Note: the PDK is modified. The flow below ran on ASAP7 with modified .lib files, in which the cells' delays, pin capacitances and power were randomly rescaled. The results are therefore not those of the original ASAP7. The other PDK files (.lef, .gds, wire RC) are unchanged.

`config.mk`:
```
export PLATFORM = asap7
export DESIGN_NAME = asynchronous_fifo_stream_reader
export DESIGN_NICKNAME = d
export VERILOG_FILES = /design/src/rtl/asynchronous_fifo_stream_reader_pkg.sv /design/src/rtl/asynchronous_fifo_stream_reader_buffer.sv /design/src/rtl/asynchronous_fifo_stream_reader.sv
export SDC_FILE = /design/constraint.sdc
export NUM_CORES = 1
export LEC_CHECK = 0
export BC_NLDM_LIB_FILES = /design/modified/asap7sc7p5t_AO_RVT_FF_nldm_211120.lib /design/modified/asap7sc7p5t_INVBUF_RVT_FF_nldm_220122.lib /design/modified/asap7sc7p5t_OA_RVT_FF_nldm_211120.lib /design/modified/asap7sc7p5t_SIMPLE_RVT_FF_nldm_211120.lib /design/modified/asap7sc7p5t_SEQ_RVT_FF_nldm_220123.lib
export BUFFER_PORTS_ARGS = -buffer_cell BUFx2_ASAP7_75t_R
export CAP_MARGIN = 20
export CORE_MARGIN = 1
export CORE_UTILIZATION = 45
export CORNER = BC
export DETAILED_ROUTE_END_ITERATION = 7
export PLACE_DENSITY = 0.78
export SLEW_MARGIN = 15
export SYNTH_ARGS = -nofsm -noshare
export SYNTH_HDL_FRONTEND = slang
export SYNTH_HIERARCHICAL = 1
export SYNTH_MINIMUM_KEEP_SIZE = 0
export SYNTH_SLANG_ARGS = --single-unit
```
`constraint.sdc`:
```
# times in ps, capacitances in fF
create_clock -name clock -period 400 [get_ports clock]
set_input_delay 20 -clock clock [delete_from_list [all_inputs] [get_ports clock]]
set_output_delay 20 -clock clock [all_outputs]
set_load 2 [all_outputs]
```
`src/rtl/asynchronous_fifo_stream_reader_pkg.sv`:
```
// Shared types for the asynchronous FIFO stream reader: FSM states, the default
// last-flag position and the layout of a buffered word.
package asynchronous_fifo_stream_reader_pkg;

    typedef enum logic {
        PASS    = 1'b0,
        DISCARD = 1'b1
    } state_t;

    localparam int DATA_WIDTH_DEFAULT = 16;
    localparam int LAST_BIT           = DATA_WIDTH_DEFAULT;

    // Matches the FIFO word layout: last-of-frame flag above the payload.
    typedef struct packed {
        logic                          last;
        logic [DATA_WIDTH_DEFAULT-1:0] data;
    } entry_t;

endpackage

```
`src/rtl/asynchronous_fifo_stream_reader_buffer.sv`:
```
// Small single-clock register FIFO that absorbs the FIFO read latency.
// Head word is presented combinationally; push and pop may coincide at any fill level.
module stream_reader_buffer #(
    parameter int WIDTH = 17,
    parameter int DEPTH = 4
) (
    input  logic                     clock,
    input  logic                     reset,
    input  logic                     push,
    input  logic [WIDTH-1:0]         push_data,
    input  logic                     pop,
    output logic [WIDTH-1:0]         head,
    output logic [$clog2(DEPTH):0]   occupancy,
    output logic                     empty
);
    localparam int PTR_WIDTH = $clog2(DEPTH);

    logic [WIDTH-1:0]     mem [DEPTH];
    logic [PTR_WIDTH-1:0] wr_ptr;
    logic [PTR_WIDTH-1:0] rd_ptr;

    // Storage carries no reset; validity is tracked by the pointers alone.
    always_ff @(posedge clock) begin
        if (push) begin
            mem[wr_ptr] <= push_data;
        end
    end

    always_ff @(posedge clock) begin
        if (reset) begin
            wr_ptr    <= '0;
            rd_ptr    <= '0;
            occupancy <= '0;
        end else begin
            if (push) begin
                wr_ptr <= wr_ptr + 1'b1;
            end
            if (pop) begin
                rd_ptr <= rd_ptr + 1'b1;
            end
            case ({push, pop})
                2'b10:   occupancy <= occupancy + 1'b1;
                2'b01:   occupancy <= occupancy - 1'b1;
                default: occupancy <= occupancy;
            endcase
        end
    end

    assign head  = mem[rd_ptr];
    assign empty = (occupancy == '0);

endmodule

```
`src/rtl/asynchronous_fifo_stream_reader.sv`:
```
// Read-domain stream reader for an asynchronous FIFO: credit-limited read issue, latency
// buffer, valid/ready output and head-frame discard. ASYNCHRONOUS_FIFO_STREAM_READER_STATS_EN
// enables the frame/drop counters; without it both counter outputs read 0.
//
//   state   | meaning
//   PASS    | buffer head is offered on the output stream
//   DISCARD | head words are popped unseen until a last-of-frame word leaves
module asynchronous_fifo_stream_reader
    import asynchronous_fifo_stream_reader_pkg::*;
#(
    parameter int DATA_WIDTH   = 16,
    parameter int READ_LATENCY = 1,
    parameter int BUFFER_DEPTH = 4,
    parameter int COUNT_WIDTH  = 16
) (
    input  logic                   clock,
    input  logic                   reset,
    input  logic                   fifo_empty,
    input  logic [DATA_WIDTH:0]    fifo_read_data,
    input  logic                   fifo_read_data_valid,
    output logic                   fifo_read_enable,
    output logic [DATA_WIDTH-1:0]  output_data,
    output logic                   output_last,
    output logic                   output_valid,
    input  logic                   output_ready,
    input  logic                   drop_frame,
    output logic [COUNT_WIDTH-1:0] frame_count,
    output logic [COUNT_WIDTH-1:0] drop_count,
    output logic                   busy
);
    localparam int OCC_WIDTH = $clog2(BUFFER_DEPTH) + 1;

    logic [READ_LATENCY-1:0] issued;
    logic [OCC_WIDTH-1:0]    inflight;
    logic [OCC_WIDTH-1:0]    occupancy;
    logic [OCC_WIDTH:0]      credit_used;
    logic                    buffer_empty;
    logic [DATA_WIDTH:0]     head;
    logic                    head_last;
    logic                    transfer;
    logic                    pop;
    state_t                  state;

    always_comb begin
        inflight = '0;
        for (int i = 0; i < READ_LATENCY; i++) begin
            inflight = inflight + OCC_WIDTH'(issued[i]);
        end
    end

    // Credits ignore a same-cycle pop, so a word in flight always has a slot waiting.
    assign credit_used      = {1'b0, occupancy} + {1'b0, inflight};
    assign fifo_read_enable = !reset && !fifo_empty
                              && (credit_used < (OCC_WIDTH + 1)'(BUFFER_DEPTH));

    // A slot that shifts out without a returned word just releases its credit.
    always_ff @(posedge clock) begin
        if (reset) begin
            issued <= '0;
        end else begin
            issued <= READ_LATENCY'({issued, fifo_read_enable});
        end
    end

    stream_reader_buffer #(
        .WIDTH (DATA_WIDTH + 1),
        .DEPTH (BUFFER_DEPTH)
    ) u_buffer (
        .clock     (clock),
        .reset     (reset),
        .push      (fifo_read_data_valid),
        .push_data (fifo_read_data),
        .pop       (pop),
        .head      (head),
        .occupancy (occupancy),
        .empty     (buffer_empty)
    );

    assign head_last    = head[DATA_WIDTH];
    assign output_valid = !buffer_empty && (state == PASS);
    assign output_data  = buffer_empty ? '0 : head[DATA_WIDTH-1:0];
    assign output_last  = !buffer_empty && head_last;
    assign transfer     = output_valid && output_ready;
    assign pop          = transfer || ((state == DISCARD) && !buffer_empty);
    assign busy         = !buffer_empty || (inflight != '0) || (state == DISCARD);

    always_ff @(posedge clock) begin
        if (reset) begin
            state <= PASS;
        end else begin
            case (state)
                PASS: begin
                    if (drop_frame) begin
                        state <= DISCARD;
                    end
                end
                DISCARD: begin
                    if (!buffer_empty && head_last) begin
                        state <= PASS;
                    end
                end
                default: state <= PASS;
            endcase
        end
    end

`ifdef ASYNCHRONOUS_FIFO_STREAM_READER_STATS_EN
    always_ff @(posedge clock) begin
        if (reset) begin
            frame_count <= '0;
            drop_count  <= '0;
        end else begin
            if (transfer && head_last) begin
                frame_count <= frame_count + 1'b1;
            end
            if ((state == DISCARD) && !buffer_empty && head_last) begin
                drop_count <= drop_count + 1'b1;
            end
        end
    end
`else
    assign frame_count = '0;
    assign drop_count  = '0;
`endif

endmodule

```
`asap7_excerpts/config.mk`:
```
# Excerpt of asap7/config.mk
# The design's config.mk overrides what is set with ?=.
export DONT_USE_CELLS          = *x1p*_ASAP7* *xp*_ASAP7*
export DONT_USE_CELLS          += SDF* ICG*
export IO_PLACER_H             ?= M4
export IO_PLACER_V             ?= M5
export PLACE_DENSITY ?= 0.60
export MIN_ROUTING_LAYER       ?= M2
export MIN_CLK_ROUTING_LAYER   ?= M4
export MAX_ROUTING_LAYER       ?= M7
```
`asap7_excerpts/tech.lef`:
```
# Excerpt of asap7/lef/asap7_tech_1x_201209.lef
LAYER M2
  TYPE ROUTING ;
  DIRECTION HORIZONTAL ;
  WIDTH 0.018 ;
  PITCH 0.045 0.036 ;
END M2
LAYER M3
  TYPE ROUTING ;
  DIRECTION VERTICAL ;
  PITCH 0.036 ;
  WIDTH 0.018 ;
END M3
LAYER M4
  TYPE ROUTING ;
  DIRECTION HORIZONTAL ;
  PITCH 0.048 ;
  WIDTH 0.024 ;
END M4
LAYER M5
  TYPE ROUTING ;
  DIRECTION VERTICAL ;
  PITCH 0.048 ;
  WIDTH 0.024 ;
END M5
LAYER M6
  TYPE ROUTING ;
  DIRECTION HORIZONTAL ;
  PITCH 0.064 ;
  WIDTH 0.032 ;
END M6
LAYER M7
  TYPE ROUTING ;
  DIRECTION VERTICAL ;
  PITCH 0.064 ;
  WIDTH 0.032 ;
  TYPE ROUTING ;
  DIRECTION VERTICAL ;
END M7
# Excerpt of asap7/lef/asap7sc7p5t_28_R_1x_220121a.lef
SITE asap7sc7p5t
  CLASS CORE ;
  SIZE 0.054 BY 0.270 ;
END asap7sc7p5t
```
`asap7_excerpts/setRC.tcl`:
```
# Excerpt of asap7/setRC.tcl
# kohm/um and fF/um, for estimates until the routed wires are extracted.
set_layer_rc -layer M2 -resistance 4.62311E-02 -capacitance 1.84542E-01
set_layer_rc -layer M3 -resistance 3.63251E-02 -capacitance 1.53955E-01
set_layer_rc -layer M4 -resistance 2.03083E-02 -capacitance 1.89434E-01
set_layer_rc -layer M5 -resistance 1.93005E-02 -capacitance 1.71593E-01
set_layer_rc -layer M6 -resistance 1.18619E-02 -capacitance 1.76146E-01
set_layer_rc -layer M7 -resistance 1.25311E-02 -capacitance 1.47030E-01
set_wire_rc -signal -resistance 3.23151E-02 -capacitance 1.73323E-01
set_wire_rc -clock -resistance 5.13971E-02 -capacitance 1.44549E-01
```
`asap7_excerpts/modified/cells.lib`:
```
/* Modified .lib (not the original ASAP7 values) */
/* Excerpt of the modified library that the flow read. It holds, for a selection of cell families,
   the type with the most total area after synthesis of the first run. It also covers part of the
   worst setup path after layout of the first run. Delay tables are given for some arcs of that
   path, cut to the rows and columns near its slews and loads. Of an arc's conditions, only those
   that set its delay on the path are kept. Further tables are examples, with their first few index
   points only. Units and nominal conditions, the same in each file, are given once. Everything else
   is left out. */
/* /design/modified/asap7sc7p5t_AO_RVT_FF_nldm_211120.lib (modified) */
library (asap7sc7p5t_AO_RVT_FF_nldm_211120) {
  delay_model : table_lookup;
  capacitive_load_unit (1,ff);
  leakage_power_unit : "1pW";
  time_unit : "1ps";
  voltage_unit : "1V";
  nom_voltage : 0.77;
  lu_table_template (delay_template_7x7_x1) {
    variable_1 : input_net_transition;
    variable_2 : total_output_net_capacitance;
  }
  power_lut_template (power_template_7x7_x1) {
    variable_1 : input_transition_time;
    variable_2 : total_output_net_capacitance;
  }
  cell (AO21x1_ASAP7_75t_R) {
    area : 0.08748;
    leakage_power () {
      value : 194.376;
    }
    pin (Y) {
      direction : output;
      function : "(A1 * A2) + (B)";
      max_capacitance : 46.08;
      timing () {
        related_pin : "B";
        timing_sense : positive_unate;
        timing_type : combinational;
        when : "(!A1 * A2)";
        cell_fall (delay_template_7x7_x1) {
          index_1 ("5, 10, 20, 40");
          index_2 ("0.72, 1.44, 2.88");
          values ( \
            "19.3318, 22.1479, 27.0401", \
            "20.7699, 23.5882, 28.4659", \
            "23.4642, 26.3105, 31.2176", \
            "27.6247, 30.5797, 35.5877" \
          );
        }
      }
      internal_power () {
        related_pin : "B";
        when : "(!A1 * !A2)";
        rise_power (power_template_7x7_x1) {
          index_1 ("5, 10, 20");
          index_2 ("0.72, 1.44, 2.88");
          values ( \
            "0.217985, 0.22824, 0.237134", \
            "0.207519, 0.215957, 0.225162", \
            "0.20139, 0.209039, 0.218761" \
          );
        }
      }
    }
    pin (A1) {
      direction : input;
      capacitance : 0.78741;
      rise_capacitance : 0.78741;
      fall_capacitance : 0.776728;
    }
    pin (A2) {
      direction : input;
      capacitance : 0.8054;
      rise_capacitance : 0.8054;
      fall_capacitance : 0.805181;
    }
    pin (B) {
      direction : input;
      capacitance : 0.805768;
      rise_capacitance : 0.796059;
      fall_capacitance : 0.805768;
    }
  }
}
/* /design/modified/asap7sc7p5t_INVBUF_RVT_FF_nldm_220122.lib (modified) */
library (asap7sc7p5t_INVBUF_RVT_FF_nldm_211120) {
  lu_table_template (delay_template_7x7_x1) {
    variable_1 : input_net_transition;
    variable_2 : total_output_net_capacitance;
  }
  cell (BUFx2_ASAP7_75t_R) {
    area : 0.0729;
    leakage_power () {
      value : 253.108;
    }
    pin (Y) {
      direction : output;
      function : "A";
      max_capacitance : 92.16;
      timing () {
        related_pin : "A";
        timing_sense : positive_unate;
        timing_type : combinational;
        cell_fall (delay_template_7x7_x1) {
          index_1 ("5, 10, 20");
          index_2 ("1.44, 2.88");
          values ( \
            "17.6815, 20.5993", \
            "19.8436, 22.7635", \
            "23.9694, 26.9008" \
          );
        }
      }
    }
    pin (A) {
      direction : input;
      capacitance : 0.790548;
      rise_capacitance : 0.790548;
      fall_capacitance : 0.790087;
    }
  }
  cell (INVx1_ASAP7_75t_R) {
    area : 0.04374;
    leakage_power () {
      value : 47.6197;
    }
    pin (Y) {
      direction : output;
      function : "!A";
      max_capacitance : 46.08;
      timing () {
        related_pin : "A";
        timing_sense : negative_unate;
        timing_type : combinational;
        cell_rise (delay_template_7x7_x1) {
          index_1 ("5, 10, 20");
          index_2 ("0.72, 1.44, 2.88");
          values ( \
            "8.54578, 11.7952, 18.1581", \
            "10.9777, 14.5622, 20.8964", \
            "14.4193, 19.1806, 26.6833" \
          );
        }
      }
    }
    pin (A) {
      direction : input;
      capacitance : 0.991388;
      rise_capacitance : 0.991333;
      fall_capacitance : 0.991388;
    }
  }
}
/* /design/modified/asap7sc7p5t_OA_RVT_FF_nldm_211120.lib (modified) */
library (asap7sc7p5t_OA_RVT_FF_nldm_211120) {
  lu_table_template (delay_template_7x7_x1) {
    variable_1 : input_net_transition;
    variable_2 : total_output_net_capacitance;
  }
  cell (OA211x2_ASAP7_75t_R) {
    area : 0.11664;
    leakage_power () {
      value : 243.911;
    }
    pin (Y) {
      direction : output;
      function : "(A1 * B * C) + (A2 * B * C)";
      max_capacitance : 92.16;
      timing () {
        related_pin : "B";
        timing_sense : positive_unate;
        timing_type : combinational;
        when : "(A1 * A2 * C)";
        cell_fall (delay_template_7x7_x1) {
          index_1 ("20, 40");
          index_2 ("1.44, 2.88");
          values ( \
            "48.4515, 53.059", \
            "59.5877, 64.1435" \
          );
        }
      }
    }
    pin (A1) {
      direction : input;
      capacitance : 0.606106;
      rise_capacitance : 0.601036;
      fall_capacitance : 0.606106;
    }
    pin (A2) {
      direction : input;
      capacitance : 0.638869;
      rise_capacitance : 0.638475;
      fall_capacitance : 0.638869;
    }
    pin (B) {
      direction : input;
      capacitance : 0.489459;
      rise_capacitance : 0.489459;
      fall_capacitance : 0.481926;
    }
    pin (C) {
      direction : input;
      capacitance : 0.500932;
      rise_capacitance : 0.500932;
      fall_capacitance : 0.491839;
    }
  }
}
/* /design/modified/asap7sc7p5t_SIMPLE_RVT_FF_nldm_211120.lib (modified) */
library (asap7sc7p5t_SIMPLE_RVT_FF_nldm_250407) {
  lu_table_template (delay_template_7x7) {
    variable_1 : input_net_transition;
    variable_2 : total_output_net_capacitance;
  }
  power_lut_template (power_template_7x7) {
    variable_1 : input_transition_time;
    variable_2 : total_output_net_capacitance;
  }
  cell (AND2x2_ASAP7_75t_R) {
    area : 0.08748;
    cell_leakage_power : 210.196;
    leakage_power () {
      value : 210.196;
    }
    pin (Y) {
      direction : output;
      function : "(A * B)";
      max_capacitance : 92.16;
      timing () {
        related_pin : "B";
        timing_sense : positive_unate;
        timing_type : combinational;
        cell_fall (delay_template_7x7) {
          index_1 ("5, 10, 20");
          index_2 ("1.44, 2.88, 5.76");
          values ( \
            "27.8588, 32.3452, 39.986", \
            "31.143, 35.6298, 43.2776", \
            "37.5392, 41.9954, 49.6768" \
          );
        }
      }
    }
    pin (A) {
      direction : input;
      capacitance : 0.848291;
      rise_capacitance : 0.848291;
      fall_capacitance : 0.831354;
    }
    pin (B) {
      direction : input;
      capacitance : 0.865517;
      rise_capacitance : 0.864208;
      fall_capacitance : 0.865517;
    }
  }
  cell (NAND2x1_ASAP7_75t_R) {
    area : 0.08748;
    cell_leakage_power : 128.52;
    leakage_power () {
      value : 128.52;
    }
    pin (Y) {
      direction : output;
      function : "(!A) + (!B)";
      max_capacitance : 46.08;
      timing () {
        related_pin : "B";
        timing_sense : negative_unate;
        timing_type : combinational;
        cell_fall (delay_template_7x7) {
          index_1 ("20, 40, 80");
          index_2 ("0.72, 1.44, 2.88");
          values ( \
            "12.8703, 17.0293, 23.6387", \
            "15.4137, 20.9952, 29.7378", \
            "17.942, 25.1527, 36.8787" \
          );
        }
      }
    }
    pin (A) {
      direction : input;
      capacitance : 1.66163;
      rise_capacitance : 1.66163;
      fall_capacitance : 1.60978;
    }
    pin (B) {
      direction : input;
      capacitance : 1.66405;
      rise_capacitance : 1.66157;
      fall_capacitance : 1.66405;
    }
  }
  cell (NOR2x1_ASAP7_75t_R) {
    area : 0.08748;
    cell_leakage_power : 133.031;
    leakage_power () {
      value : 133.031;
    }
    pin (Y) {
      direction : output;
      function : "(!A * !B)";
      max_capacitance : 46.08;
      timing () {
        related_pin : "A";
        timing_sense : negative_unate;
        timing_type : combinational;
        cell_rise (delay_template_7x7) {
          index_1 ("5, 10, 20");
          index_2 ("0.72, 1.44, 2.88");
          values ( \
            "14.278, 18.2532, 26.0283", \
            "16.8427, 20.9448, 28.7587", \
            "20.1467, 25.0376, 33.7201" \
          );
        }
      }
      internal_power () {
        related_pin : "B";
        rise_power (power_template_7x7) {
          index_1 ("5, 10, 20");
          index_2 ("0.72, 1.44, 2.88");
          values ( \
            "0.670194, 0.685682, 0.698139", \
            "0.652973, 0.665818, 0.682745", \
            "0.649931, 0.656448, 0.667243" \
          );
        }
      }
    }
    pin (A) {
      direction : input;
      capacitance : 1.1657;
      rise_capacitance : 1.12644;
      fall_capacitance : 1.1657;
    }
    pin (B) {
      direction : input;
      capacitance : 1.18148;
      rise_capacitance : 1.18148;
      fall_capacitance : 1.17939;
    }
  }
  cell (OR4x1_ASAP7_75t_R) {
    area : 0.10206;
    cell_leakage_power : 133.849;
    leakage_power () {
      value : 133.849;
    }
    pin (Y) {
      direction : output;
      function : "(A) + (B) + (C) + (D)";
      max_capacitance : 46.08;
      timing () {
        related_pin : "A";
        timing_sense : positive_unate;
        timing_type : combinational;
        cell_rise (delay_template_7x7) {
          index_1 ("5, 10, 20");
          index_2 ("0.72, 1.44, 2.88");
          values ( \
            "17.0168, 20.5303, 27.1196", \
            "19.4482, 22.9659, 29.5745", \
            "22.7998, 26.3877, 33.0525" \
          );
        }
      }
    }
    pin (A) {
      direction : input;
      capacitance : 0.886856;
      rise_capacitance : 0.886856;
      fall_capacitance : 0.884763;
    }
    pin (B) {
      direction : input;
      capacitance : 0.828421;
      rise_capacitance : 0.812894;
      fall_capacitance : 0.828421;
    }
    pin (C) {
      direction : input;
      capacitance : 0.826651;
      rise_capacitance : 0.809549;
      fall_capacitance : 0.826651;
    }
    pin (D) {
      direction : input;
      capacitance : 0.851098;
      rise_capacitance : 0.832505;
      fall_capacitance : 0.851098;
    }
  }
  cell (TIELOx1_ASAP7_75t_R) {
    area : 0.04374;
    cell_leakage_power : 3.43005;
    leakage_power () {
      value : 3.43005;
    }
    pin (L) {
      direction : output;
      function : "0";
    }
  }
  cell (XNOR2x2_ASAP7_75t_R) {
    area : 0.16038;
    cell_leakage_power : 225.373;
    leakage_power () {
      value : 225.373;
    }
    pin (Y) {
      direction : output;
      function : "(A * B) + (!A * !B)";
      max_capacitance : 92.16;
      timing () {
        related_pin : "A";
        timing_sense : non_unate;
        timing_type : combinational;
        cell_rise (delay_template_7x7) {
          index_1 ("5, 10, 20");
          index_2 ("1.44, 2.88, 5.76");
          values ( \
            "39.3971, 43.7051, 51.4396", \
            "41.5923, 45.9106, 53.6374", \
            "45.4345, 49.7473, 57.494" \
          );
        }
      }
    }
    pin (A) {
      direction : input;
      capacitance : 1.07142;
      rise_capacitance : 1.06507;
      fall_capacitance : 1.07142;
    }
    pin (B) {
      direction : input;
      capacitance : 1.0042;
      rise_capacitance : 1.0042;
      fall_capacitance : 0.909035;
    }
  }
}
/* /design/modified/asap7sc7p5t_SEQ_RVT_FF_nldm_220123.lib (modified) */
library (asap7sc7p5t_SEQ_RVT_FF_nldm_220123) {
  lu_table_template (delay_template_7x7) {
    variable_1 : input_net_transition;
    variable_2 : total_output_net_capacitance;
  }
  power_lut_template (passive_power_template_7x1) {
    variable_1 : input_transition_time;
  }
  cell (DFFHQNx1_ASAP7_75t_R) {
    area : 0.2916;
    leakage_power () {
      value : 235.089;
    }
    pin (QN) {
      direction : output;
      function : "IQN";
      max_capacitance : 46.08;
    }
    pin (CLK) {
      direction : input;
      capacitance : 0.584651;
      rise_capacitance : 0.579543;
      fall_capacitance : 0.584651;
      internal_power () {
        when : "(!D * !QN)";
        fall_power (passive_power_template_7x1) {
          index_1 ("5, 10, 20");
          values ( \
            "0.751836, 0.745767, 0.740366" \
          );
        }
      }
    }
    pin (D) {
      direction : input;
      capacitance : 0.695912;
      rise_capacitance : 0.695912;
      fall_capacitance : 0.693567;
    }
    ff (IQN,IQNN) {
      clocked_on : "CLK";
      next_state : "!D";
    }
  }
  cell (DFFHQNx2_ASAP7_75t_R) {
    area : 0.30618;
    pin (QN) {
      direction : output;
      function : "IQN";
      max_capacitance : 92.16;
      timing () {
        related_pin : "CLK";
        timing_sense : non_unate;
        timing_type : rising_edge;
        cell_rise (delay_template_7x7) {
          index_1 ("20, 40, 80");
          index_2 ("5.76, 11.52, 23.04");
          values ( \
            "67.4331, 79.9117, 100.994", \
            "72.1731, 84.652, 105.734", \
            "78.2706, 90.7481, 111.813" \
          );
        }
      }
    }
    pin (CLK) {
      direction : input;
      capacitance : 0.584594;
      rise_capacitance : 0.579505;
      fall_capacitance : 0.584594;
    }
    pin (D) {
      direction : input;
      capacitance : 0.696139;
      rise_capacitance : 0.696139;
      fall_capacitance : 0.693764;
    }
    ff (IQN,IQNN) {
      clocked_on : "CLK";
      next_state : "!D";
    }
  }
}
```
(results with the modified .lib)
# After elaboration in Yosys (flattened, before gate mapping)
# Memories as Yosys holds them, arrays and structs flattened. A register that Yosys moved wholly into a read port is not among the register bits.
# Cells that the tools add are included.
dict set report totals {
  reg_bits 9
  ramBits 68
  in_bits 23
  elab_cells 38
  memories 1
}
# name depth width rd rd_ports_with_merged_regs write_ports line
set mem_list {}
lappend mem_list {u_buffer.mem 4 17 1 1 1 asynchronous_fifo_stream_reader_buffer.sv:18} ;# logic [WIDTH-1:0] mem [DEPTH];
dict set report op_classes {
  add_sub_neg 5
  n_lt_le_gt_ge 1
  eq_ne 2
  mux 9
  bitwise 1
  reduce_logical 14
}
# cell count
set ops {}
lappend ops {{$mux W16} 1}
lappend ops {{$logic_and A1 B1 Y1} 6}
lappend ops {{$pmux W3 S2} 1}
lappend ops {{$add A2 B1 Y2 const B} 2}
lappend ops {{$add A3 B1 Y4} 1}
lappend ops {{$lt A4 B3 Y1 const B} 1}
lappend ops {{$mux W1} 4}
lappend ops {{$mux W2} 2}
lappend ops {{$add A3 B1 Y3 const B} 1}
lappend ops {{$logic_not A1 Y1} 3}
lappend ops {{$logic_not A3 Y1} 1}
lappend ops {{$logic_or A1 B1 Y1} 3}
lappend ops {{$sub A3 B1 Y3 const B} 1}
lappend ops {{$eq A2 B1 Y1 const B} 1}
lappend ops {{$eq A2 B2 Y1 const B} 1}
lappend ops {{$pmux W1 S2} 1}
lappend ops {{$reduce_bool A2 Y1} 1}
lappend ops {{$not A1 Y1} 1}

# Longest topological paths before layout
# Gate-level depths: netlist of the first run.
dict set report logic_depth {
  word_depth 7
  mapped_depth 8
}

# Modules after synthesis
# Netlist of the first run, hierarchy kept.
# mod n_inst cells_each area_each_um2 seq_area_each_um2
set by_module_without_submodules {}
lappend by_module_without_submodules {stream_reader_buffer 1 397 50.345 22.453}
lappend by_module_without_submodules {asynchronous_fifo_stream_reader 1 67 5.890 0.583}

# Worst setup path before layout of the first run
# No wires, ideal clock.
dict set report synth_path {
  path_kind {reg-to-reg}
  from {reg u_buffer.occupancy[0]}
  to {reg u_buffer.occupancy[1]}
  t_arrival_ps 403.4
  required_ps 385.8
  setup_slack_ps -17.6
  stages_incl_launch_ff 9
  n_path_buf 1
  synth_period_minus_slack_ps 417.6
  path_cell_list {DFFHQNx1 AND3x1 INVx5 BUFx6f OA21x2 INVx1 AND3x1 NOR3x1 OA21x2}
}
dict set report synth_between {
  elab_chain_cells 7
  word_cells_on_any_way 12
  cone_classes {add/sub (2); eq/ne (2); mux (1); reduce/logical (7)}
}
# item line
set synth_lines {}
lappend synth_lines {{start: declaration} asynchronous_fifo_stream_reader_buffer.sv:13} ;# output logic [$clog2(DEPTH):0] occupancy,
lappend synth_lines {{start signal: assignment} asynchronous_fifo_stream_reader_buffer.sv:42} ;# 2'b10: occupancy <= occupancy + 1'b1;
lappend synth_lines {{start signal: assignment} asynchronous_fifo_stream_reader_buffer.sv:43} ;# 2'b01: occupancy <= occupancy - 1'b1;
lappend synth_lines {{start signal: assignment} asynchronous_fifo_stream_reader_buffer.sv:44} ;# default: occupancy <= occupancy;
lappend synth_lines {{$logic_not A3 Y1 *} asynchronous_fifo_stream_reader_buffer.sv:50} ;# assign empty = (occupancy == '0);
lappend synth_lines {{named net buffer_empty} asynchronous_fifo_stream_reader.sv:37} ;# logic buffer_empty;
lappend synth_lines {{$logic_not A1 Y1 *} {asynchronous_fifo_stream_reader.sv:80, asynchronous_fifo_stream_reader.sv:84}}
lappend synth_lines {{$logic_and A1 B1 Y1} asynchronous_fifo_stream_reader.sv:80} ;# assign output_valid = !buffer_empty && (state == PASS);
lappend synth_lines {{$logic_and A1 B1 Y1} asynchronous_fifo_stream_reader.sv:83} ;# assign transfer = output_valid && output_ready;
lappend synth_lines {{$logic_or A1 B1 Y1 *} asynchronous_fifo_stream_reader.sv:84} ;# assign pop = transfer || ((state == DISCARD) && !buffer_empty);
lappend synth_lines {{named net pop} asynchronous_fifo_stream_reader.sv:41} ;# logic pop;
lappend synth_lines {{$eq A2 B1 Y1 / $eq A2 B2 Y1 (equally long branches)} asynchronous_fifo_stream_reader_buffer.sv:41} ;# case ({push, pop})
lappend synth_lines {{$pmux W3 S2 / $reduce_bool A2 Y1 (equally long branches)} --}
# The timed path passes the listed nets; every way through them passes the cells marked *.
# A chain may end at the register's enable or synchronous reset.

# Cells and area after synthesis of the first run, for the excerpt's cell types
# cell_type count area_um2
set synth_cell_usage {}
lappend synth_cell_usage {DFFHQNx1 79 23.036}
lappend synth_cell_usage {AO21x1 102 8.923}
lappend synth_cell_usage {NOR2x1 86 7.523}
lappend synth_cell_usage {BUFx2 43 3.135}
lappend synth_cell_usage {OA211x2 17 1.983}
lappend synth_cell_usage {AND2x2 22 1.925}
lappend synth_cell_usage {INVx1 44 1.925}
lappend synth_cell_usage {NAND2x1 18 1.575}
lappend synth_cell_usage {XNOR2x2 4 0.642}
lappend synth_cell_usage {OR4x1 3 0.306}
lappend synth_cell_usage {TIELOx1 1 0.044}
lappend synth_cell_usage {{types not in the excerpt (18)} 45 5.220}
lappend synth_cell_usage {total 464 56.235}

# Worst setup path after layout of the first run, arc by arc
# Loads are pin plus wire capacitance. Wire resistance can move a delay away from a plain table lookup.
dict set report layout_path_start {
  path_kind {reg-to-output}
  launch_clk_at_ps 66.8
}
# cell_type arc edges input_wire_delay_ps input_slew_ps fanout load_fF cell_delay_ps
set layout_arcs {}
lappend layout_arcs {DFFHQNx2 {CLK -> QN} {rise -> rise} 0.0 26.6 11 15.47 86.4}
lappend layout_arcs {BUFx3 {A -> Y} {rise -> rise} 4.8 77.6 14 16.74 50.2}
lappend layout_arcs {NAND2x1 {B -> Y} {rise -> fall} 1.7 51.8 1 0.62 15.3}
lappend layout_arcs {OA211x2 {B -> Y} {fall -> fall} 0.0 22.1 1 1.10 48.5}
lappend layout_arcs {AO21x1 {B -> Y} {fall -> fall} 0.1 18.4 1 1.14 24.7}
lappend layout_arcs {AND2x2 {B -> Y} {fall -> fall} 0.1 13.1 1 1.28 32.6}
lappend layout_arcs {BUFx2 {A -> Y} {fall -> fall} 0.2 16.8 1 2.19 24.1}
dict set report layout_path_end {
  t_arrival_ps 355.7
  required_ps 380.0
  setup_slack_ps 24.3
}

(results with the modified .lib)
==> metrics.md, run 1 <==
| Metric | Value |
|---|---|
| CP arrival | `356 ps` |
| Max Slew Vio Count | `0` |
| Crit-path cells | `BUFx3, NAND2x1, OA211x2, AO21x1, AND2x2, BUFx2` |
| Clk_skew | `4.77 ps` |
| Largest net degree at the start of global routing | `35` |
| Fmax | `2.66 GHz` |
| Root Buffer | `BUFx4` |
| Setup TNS | `0 ps` |
| Relative slew slack | `0.534` |
| Reg2reg setup slack | `34 ps` |
| TritonCTS sink count | `79` |
| Number of CTS-inserted buffers | `9` |
| First DRT Iteration DRCs | `48` |
| Critical Setup Path Class | `flop to output pin` |
| Die area | `between 150 and 200 sq um` |
| Largest fanout on the critical path | `14` |
| Post-Route WL | `around 950 um` |
| Setup Fix Bufs, Post-CTS | `0` |
| Worst VDD drop | `11.3 mV` |
| Post-synthesis cell count | `roughly 460` |
| Largest stage delay, worst path | `86 ps` |
| RSZ-0062 raised after global routing | `no` |
| Placed wire-length estimate | `between 600 and 700 um` |
| Drt wl/cell | `1.53 um` |
| Gr ovfl total | `0` |
| MaxCap Viol Count | `0` |
| Min-delay worst type | `input port to flop` |
| Maximum buffer depth of the clock tree | `2` |
| Core area | `123 sq um` |
| Share of cells above drive strength 1 | `0.308` |
| H-Tree Depth | `3` |
| First-pass GRT wire length | `1.55 mm` |
| CP max stage cell | `DFFHQNx2` |
| Drt via density | `5.95` |
| CP top delay family | `flip-flops` |
| WL M2 | `371 um` |
| DR DRC count | `0` |
| LEAKAGE | `0.0790 uW` |
| Seq/Total Area, Yosys | `0.410` |
| CTS tree | `done` |
| Yosys warns | `33` |
| DR WL M3 | `465 um` |
| Critical Path Source Type | `flop` |
| Tmin final | `376 ps` |
| Final GP Congestion | `0.503` |
| I/O Buffers | `42` |
| #FFs+latches synth | `79` |
| Core Util, Final | `0.514` |
| Die Y | `13.2 um` |
| CP endpoint kind | `output pin` |
| M4 wire length | `85 um` |
| Global Route Usage Sum | `0.0673` |
| # diodes | `0` |
| Endpoints failing setup | `0` |
| Worst-path clk slew | `about 27 ps` |
| Post-route clock period utilization | `0.939` |
| Chip width | `13.2 um` |
| Nets | `around 560` |
| Final ANT Viol Nets | `0` |
| Starting density of the core | `0.457` |
| Vias in the first global route | `3537` |
| Drt pass-1 iters | `4` |
| Status | `completed` |
| Row cnt | `41` |
| Layout area overhead | `12.5%` |
| CP Buf/Inv Count | `2` |
| Clk Latency, worst-skew pair | `67 ps` |
| IO Pins | `75` |
| Worst Tran Pin Value | `between 100 and 150 ps` |
| Power per Cell Area | `23100 nW/um^2` |
| Syn Area/Cell | `between 0.1 and 0.15 sq um` |
| Post-Syn Area | `56.2 sq um` |
| Final hold vios | `0` |
| Synth cell types | `29` |
| Crit path required time | `~380 ps` |
| Vias | `3693` |
-- metal layers --
layer,vias to the layer above,track usage,part of all wire
M5,0,0.0180,0.028
M3,205,0.138,0.49
M4,44,0.0264,0.089
M2,1883,0.146,0.39
M1,1561,-,-
M7,-,0,0
M6,0,0,0
-- worst min-delay path, stage by stage --
cell and delay [ps]:
BUFx2 14, INVx1 9, AO21x1 18, BUFx2 18
AOI21x1 8
-- cell usage in the layout (no fill, tap or decap), drive strengths merged --
| master | count |
|---|---|
| AND2 | 23 |
| AND3 | 10 |
| AND4 | 1 |
| AO21 | 103 |
| AOI21 | 1 |
| BUF | 98 |
| DFFHQN | 79 |
| INV | 54 |
| NAND2 | 18 |
| NOR2 | 86 |
| NOR3 | 1 |
| OA21 | 5 |
| OA211 | 17 |
| OAI21 | 1 |
| OR3 | 3 |
| OR4 | 3 |
| TIELO | 32 |
| XNOR2 | 4 |
-- power by group --
| group | internal (uW) | switching (uW) |
|---|---|---|
| sequential | 482 | 102 |
| combinational | 399 | 281 |
| clock | 81.8 | 118 |
-- what timing repair did --
action                                 in CTS  in global routing
gates resized for setup                     0                  1
hold buffers                               38                  0
endpoints found under the hold margin      70                  0
setup endpoints to repair                   0                  6
-- metrics by stage --
stage          power [uW]  instances  instance area, sq um  setup slack, ps  hold WS, ps
6_report             1460        621                  63.3             24.3         2.27
5_1_grt              1510        621                  63.3             13.7        0.563
3_3_place_gp         1260        568                  58.9             36.4         48.6
4_1_cts              1470        621                  63.2             5.79         1.01
3_5_place_dp         1270        568                  58.9             27.2         49.1
2_1_floorplan        1180        495                  57.7             5.20         25.4
-- cells by family after synthesis --
group | count (synthesis) | synth area share
AO/OA/AOI/OAI | 127 | 0.209
XOR/XNOR | 4 | 0.0114
buffers and inverters | 108 | 0.132
flip-flops | 79 | 0.410
other | 1 | 0.000778
AND/OR/NAND/NOR | 145 | 0.237
-- final timing paths --
path,cells after the start,end,startpoint
min,5,state,drop_frame
max,6,output_data[10],flop
max reg2reg,7,u_buffer/occupancy[2],u_buffer/occupancy[1]
min reg2reg,2,u_buffer/mem[1][14],u_buffer/mem[1][14]
-- registers in the layout, indices dropped and copies added, names as in the netlist, named ones only --
| signal | count |
|---|---|
| issued | 1 |
| state | 1 |
| u_buffer/mem | 68 |
| u_buffer/occupancy | 3 |
| u_buffer/rd_ptr | 2 |
| u_buffer/wr_ptr | 2 |
-- cells in the mapped netlist --
cell type  instances  area (sq um)
BUFx3              7         0.612
DFFHQNx1          79          23.0
AO21x1           102          8.92
OR3x1              3         0.262
AOI21x1            1         0.117
XNOR2x2            4         0.642
BUFx2             43          3.13
NOR2x1            86          7.52
AND2x4             1         0.146
AND2x2            22          1.92
INVx2              3         0.175
OA211x2           17          1.98
AND3x4             4         0.816
AND4x1             1         0.102
INVx5              1         0.102
OA21x2             5         0.510
BUFx12f            2         0.525
BUFx4f             3         0.350
AND3x1             6         0.525
AO21x2             1         0.102
TIELOx1            1        0.0437
INVx1             44          1.92
NOR3x1             1         0.160
INVx4              1        0.0875
BUFx6f             3         0.437
OAI21x1            1         0.117
OR4x1              3         0.306
NAND2x1           18          1.57
INVx3              1        0.0729
-- area by class of cell --
| class | instances | area (sq um) |
|---|---|---|
| flip-flops and latches | 79 | 23.1 |
| inverters | 50 | 2.38 |
| repair buffers | 87 | 6.62 |
| well taps | 82 | 2.39 |
| clock inverters | 4 | 0.292 |
| multi-input cells | 276 | 25.9 |
| fillers | 633 | 59.9 |
| tie cells | 32 | 1.40 |
| clock buffers | 11 | 1.27 |
Power figures use the tool's default switching activity.
==> run 2: changes to the inputs <==
Settings changed: ABC_CLOCK_PERIOD_IN_PS from default to 400, CORE_UTILIZATION 45 to 51, PLACE_DENSITY 0.78 to 0.86, SYNTH_HIERARCHICAL 1 to default, SYNTH_MINIMUM_KEEP_SIZE 0 to default.
(results with the modified .lib)
==> run 2 against run 1 <==
Net effect: routed wire length down 0.21%; worst hold slack better by 4.2 ps; die area down 11%; via count up 0.35%; sequential share of layout area up 0.51 points; highest routed layer unchanged.
==> metrics.md, run 2 <==
| Metric | Value |
|---|---|
| Status | `completed (unchanged)` |
| Placed wire-length estimate | `629 um (was 638 um)` |
| CP top delay family | `compound AO/OA/AOI/OAI gates (was flip-flops)` |
| CP arrival | `348 ps (was 356 ps)` |
| CTS tree | `done (unchanged)` |
| MaxCap Viol Count | `0 (unchanged)` |
| Pre-CTS setup slack | `75.6 ps (was 27.2 ps)` |
| Syn Area/Cell | `0.124 sq um (was 0.121 sq um)` |
| Final GP Congestion | `0.508 (was 0.503)` |
| LEAKAGE | `0.0774 uW (was 0.0790 uW)` |
| Biggest regs | `u_buffer.mem: 68 flops, u_buffer.occupancy: 3 flops (was u_buffer/mem: 68 flops, u_buffer/occupancy: 3 flops)` |
| Dpl cells | `545 (was 568)` |
| Setup WS post-layout | `32.4 ps (was 24.3 ps)` |
| Most common cell in the netlist | `DFFHQNx1 (was AO21x1)` |
| # diodes | `0 (unchanged)` |
| Starting density of the core | `0.523 (was 0.457)` |
| DR DRC count | `0 (unchanged)` |
| Relative slew slack | `0.545 (was 0.534)` |
| Most common cell after layout, fill and taps aside | `BUFx2 (was AO21x1)` |
| Critical Path Source Type | `flop (unchanged)` |
| Largest fanout on the critical path | `17 (was 14)` |
| Post-synth top cells | `DFFHQNx1 (79), AO21x1 (69), NOR2x1 (52) (was AO21x1 (102), NOR2x1 (86), DFFHQNx1 (79))` |
| Synth cell types | `30 (was 29)` |
| Synth async-reset ratio | `0 (unchanged)` |
| Maximum buffer depth of the clock tree | `2 (unchanged)` |
| Min-delay worst type | `input port to flop (unchanged)` |
| Launching point of the worst reg2reg path | `u_buffer.wr_ptr[0] (was u_buffer/occupancy[1])` |
| Final ANT Viol Nets | `0 (unchanged)` |
| Crit-path cells | `INVx1, OA211x2, OA21x2, BUFx2 (was BUFx3, NAND2x1, OA211x2, AO21x1, AND2x2, BUFx2)` |
| Die area | `155 sq um (was 174 sq um)` |
| Fin cells | `600 (was 621)` |
| R2R depth | `4 (was 7)` |
| Number of CTS-inserted buffers | `9 (unchanged)` |
| Clk_skew | `5.65 ps (was 4.77 ps)` |
| Crit path required time | `380 ps (about the same)` |
| Clk Latency, worst-skew pair | `69 ps (was 67 ps)` |
| Drt pass-1 iters | `4 (unchanged)` |
| HP Start | `fifo_empty (was drop_frame)` |
| Worst VDD drop | `6.77 mV (was 11.3 mV)` |
| Seq/Total Area, Yosys | `0.414 (was 0.410)` |
| First DRT Iteration DRCs | `90 (was 48)` |
| FF+latch area | `23.1 sq um (about the same)` |
| Post-Syn Area | `55.7 sq um (was 56.2 sq um)` |
| Post-synthesis cell count | `450 (was 464)` |
| TritonCTS sink count | `79 (unchanged)` |
| Fmax | `2.72 GHz (was 2.66 GHz)` |
| Reg2reg setup slack | `73 ps (was 34 ps)` |
| R2R Path End | `u_buffer.mem[2][1] (was u_buffer/occupancy[2])` |
| Prevailing post-synth register cell | `DFFHQNx1 (unchanged)` |
| WL M2 | `357 um (was 371 um)` |
| Gr ovfl total | `0 (unchanged)` |
| Largest stage delay, worst path | `93 ps (was 86 ps)` |
| Final instance area | `62.4 sq um (was 63.3 sq um)` |
| Most frequent cells in the layout | `BUFx2 (92), DFFHQNx1 (78), AO21x1 (69), NOR2x1 (52), INVx1 (43) (was AO21x1 (102), NOR2x1 (86), BUFx2 (80), DFFHQNx1 (78), INVx1 (43))` |
| Drt via density | `6.18 (was 5.95)` |
| Multi-input logic area | `25.9 sq um (about the same)` |
| Largest net degree at the start of global routing | `35 (unchanged)` |
| CP Buf/Inv Count | `2 (unchanged)` |
| Final hold vios | `0 (unchanged)` |
| Setup TNS | `0 ps (unchanged)` |
| Biggest register | `u_buffer.mem (was u_buffer/mem)` |
| IO Pins | `75 (unchanged)` |
| Layout area overhead | `12.2% (was 12.5%)` |
| DR WL M3 | `454 um (was 465 um)` |
| Die Y | `12.4 um (was 13.2 um)` |
| Vias | `3706 (was 3693)` |
| CP max stage cell | `OA211x2 (was DFFHQNx2)` |
| Endpoints failing setup | `0 (unchanged)` |
| Row cnt | `38 (was 41)` |
| CP endpoint kind | `output pin (unchanged)` |
| Chip width | `12.4 um (was 13.2 um)` |
| First-pass GRT wire length | `1.55 mm (about the same)` |
| Worst Tran Pin Value | `146 ps (was 149 ps)` |
| Vias in the first global route | `3561 (was 3537)` |
| Tmin final | `368 ps (was 376 ps)` |
| Area contributors post-synth | `DFFHQNx1 (41%), AO21x1 (11%), NOR2x1 (8.2%) (was DFFHQNx1 (41%), AO21x1 (16%), NOR2x1 (13%))` |
| Post-route clock period utilization | `0.919 (was 0.939)` |
| Crit path capture | `output_last (was output_data[10])` |
| Core area | `106 sq um (was 123 sq um)` |
| Filler cell count | `533 (was 633)` |
| Max Slew Vio Count | `0 (unchanged)` |
| Stages on worst setup path | `4 (was 6)` |
| Drt wl/cell | `1.58 um (was 1.53 um)` |
| Top-area cell type share of the netlist area | `0.414 (was 0.410)` |
| Placed cell area | `58.2 sq um (was 58.9 sq um)` |
| RSZ-0062 raised after global routing | `no (unchanged)` |
| Core Util, Final | `0.587 (was 0.514)` |
| H-Tree Depth | `3 (unchanged)` |
| Largest register FFs | `68 (unchanged)` |
| Critical Setup Path Class | `flop to output pin (unchanged)` |
| Post-Route WL | `949 um (was 951 um)` |
| Yosys warns | `1 (was 33)` |
| Power per Cell Area | `18500 nW/um^2 (was 23100 nW/um^2)` |
| Top cell type by total area after synthesis | `DFFHQNx1 (unchanged)` |
| I/O Buffers | `42 (unchanged)` |
| Share of cells above drive strength 1 | `0.374 (was 0.308)` |
| Worst-path clk slew | `36 ps (was 27 ps)` |
| M4 wire length | `95 um (was 85 um)` |
| Global Route Usage Sum | `0.0768 (was 0.0673)` |
| Nets | `543 (was 558)` |
| #FFs+latches synth | `79 (unchanged)` |
| Root Buffer | `BUFx2 (was BUFx4)` |
[run 2: cell count changes in the layout (fill, tap and decap cells not counted), moves of 12 or more]
| cell | change |
|---|---|
| AO21x1 | -33 |
| BUFx2 | +12 |
| NAND2x1 | +18 |
| NOR2x1 | -34 |
| OA211x2 | +19 |
| OA21x2 | +17 |
[run 2: cells by family after synthesis]
logic type / after synthesis / synth area share
AO/OA/AOI/OAI: 134 / 0.239
AND/OR/NAND/NOR: 129 / 0.217
buffers and inverters: 104 / 0.120
flip-flops: 79 / 0.414
XOR/XNOR: 3 / 0.00865
other: 1 / 0.000786
[run 2: power breakdown]
part	leakage, uW	internal, uW	switching, uW
clock network	0.00256	63.9	111
registers	0.0192	442	75.1
logic	0.0555	272	188
total	0.0774	779	375
[run 2: worst min-delay path by stage]
| stage | endpoint | slack, ps | depth (start not counted) |
|---|---|---|---|
| floorplan | u_buffer.wr_ptr[0] | 14 | 1 |
| finish | issued | 6 | 3 |
| global placement | u_buffer.wr_ptr[0] | 40 | 2 |
| global route | u_buffer.mem[3][12] | 3 | 4 |
| detailed placement | u_buffer.wr_ptr[0] | 41 | 2 |
| CTS | u_buffer.wr_ptr[1] | 2 | 4 |
[run 2: tightest hold or removal path, cell delays in order]
cell     delay (ps)
BUFx2            14
NOR2x1           15
OA211x2          42
[run 2: cell type report]
class                      instances  area share
tap                               76      0.0355
inverter                          45      0.0320
clock buffer                      13      0.0191
tie                               32      0.0224
sequential                        79       0.369
clock inverter                     2     0.00187
multi-input combinational        266       0.415
timing repair buffer              87       0.105
[run 2: per-stage QoR]
step	hold slack, ps	total power, uW
2_1_floorplan	13.7	925
3_3_place_gp	40.1	973
3_5_place_dp	40.8	979
4_1_cts	2.49	1150
5_1_grt	3.08	1190
6_report	6.47	1150
[run 2: metal layers]
layer  global-route usage  part of all wire  up-vias
M7                      0                 0        -
M6                      0                 0        0
M5                 0.0267             0.044        0
M4                 0.0305              0.10       50
M3                  0.155              0.48      189
M2                  0.164              0.38     1921
M1                      -                 -     1546
[run 2: timing repair]
item | 4_1_cts | 5_1_grt
hold buffers | 39 | 1
endpoints found under the hold margin | 53 | 1
setup buffers | 0 | 0
gates resized for setup | 0 | 0
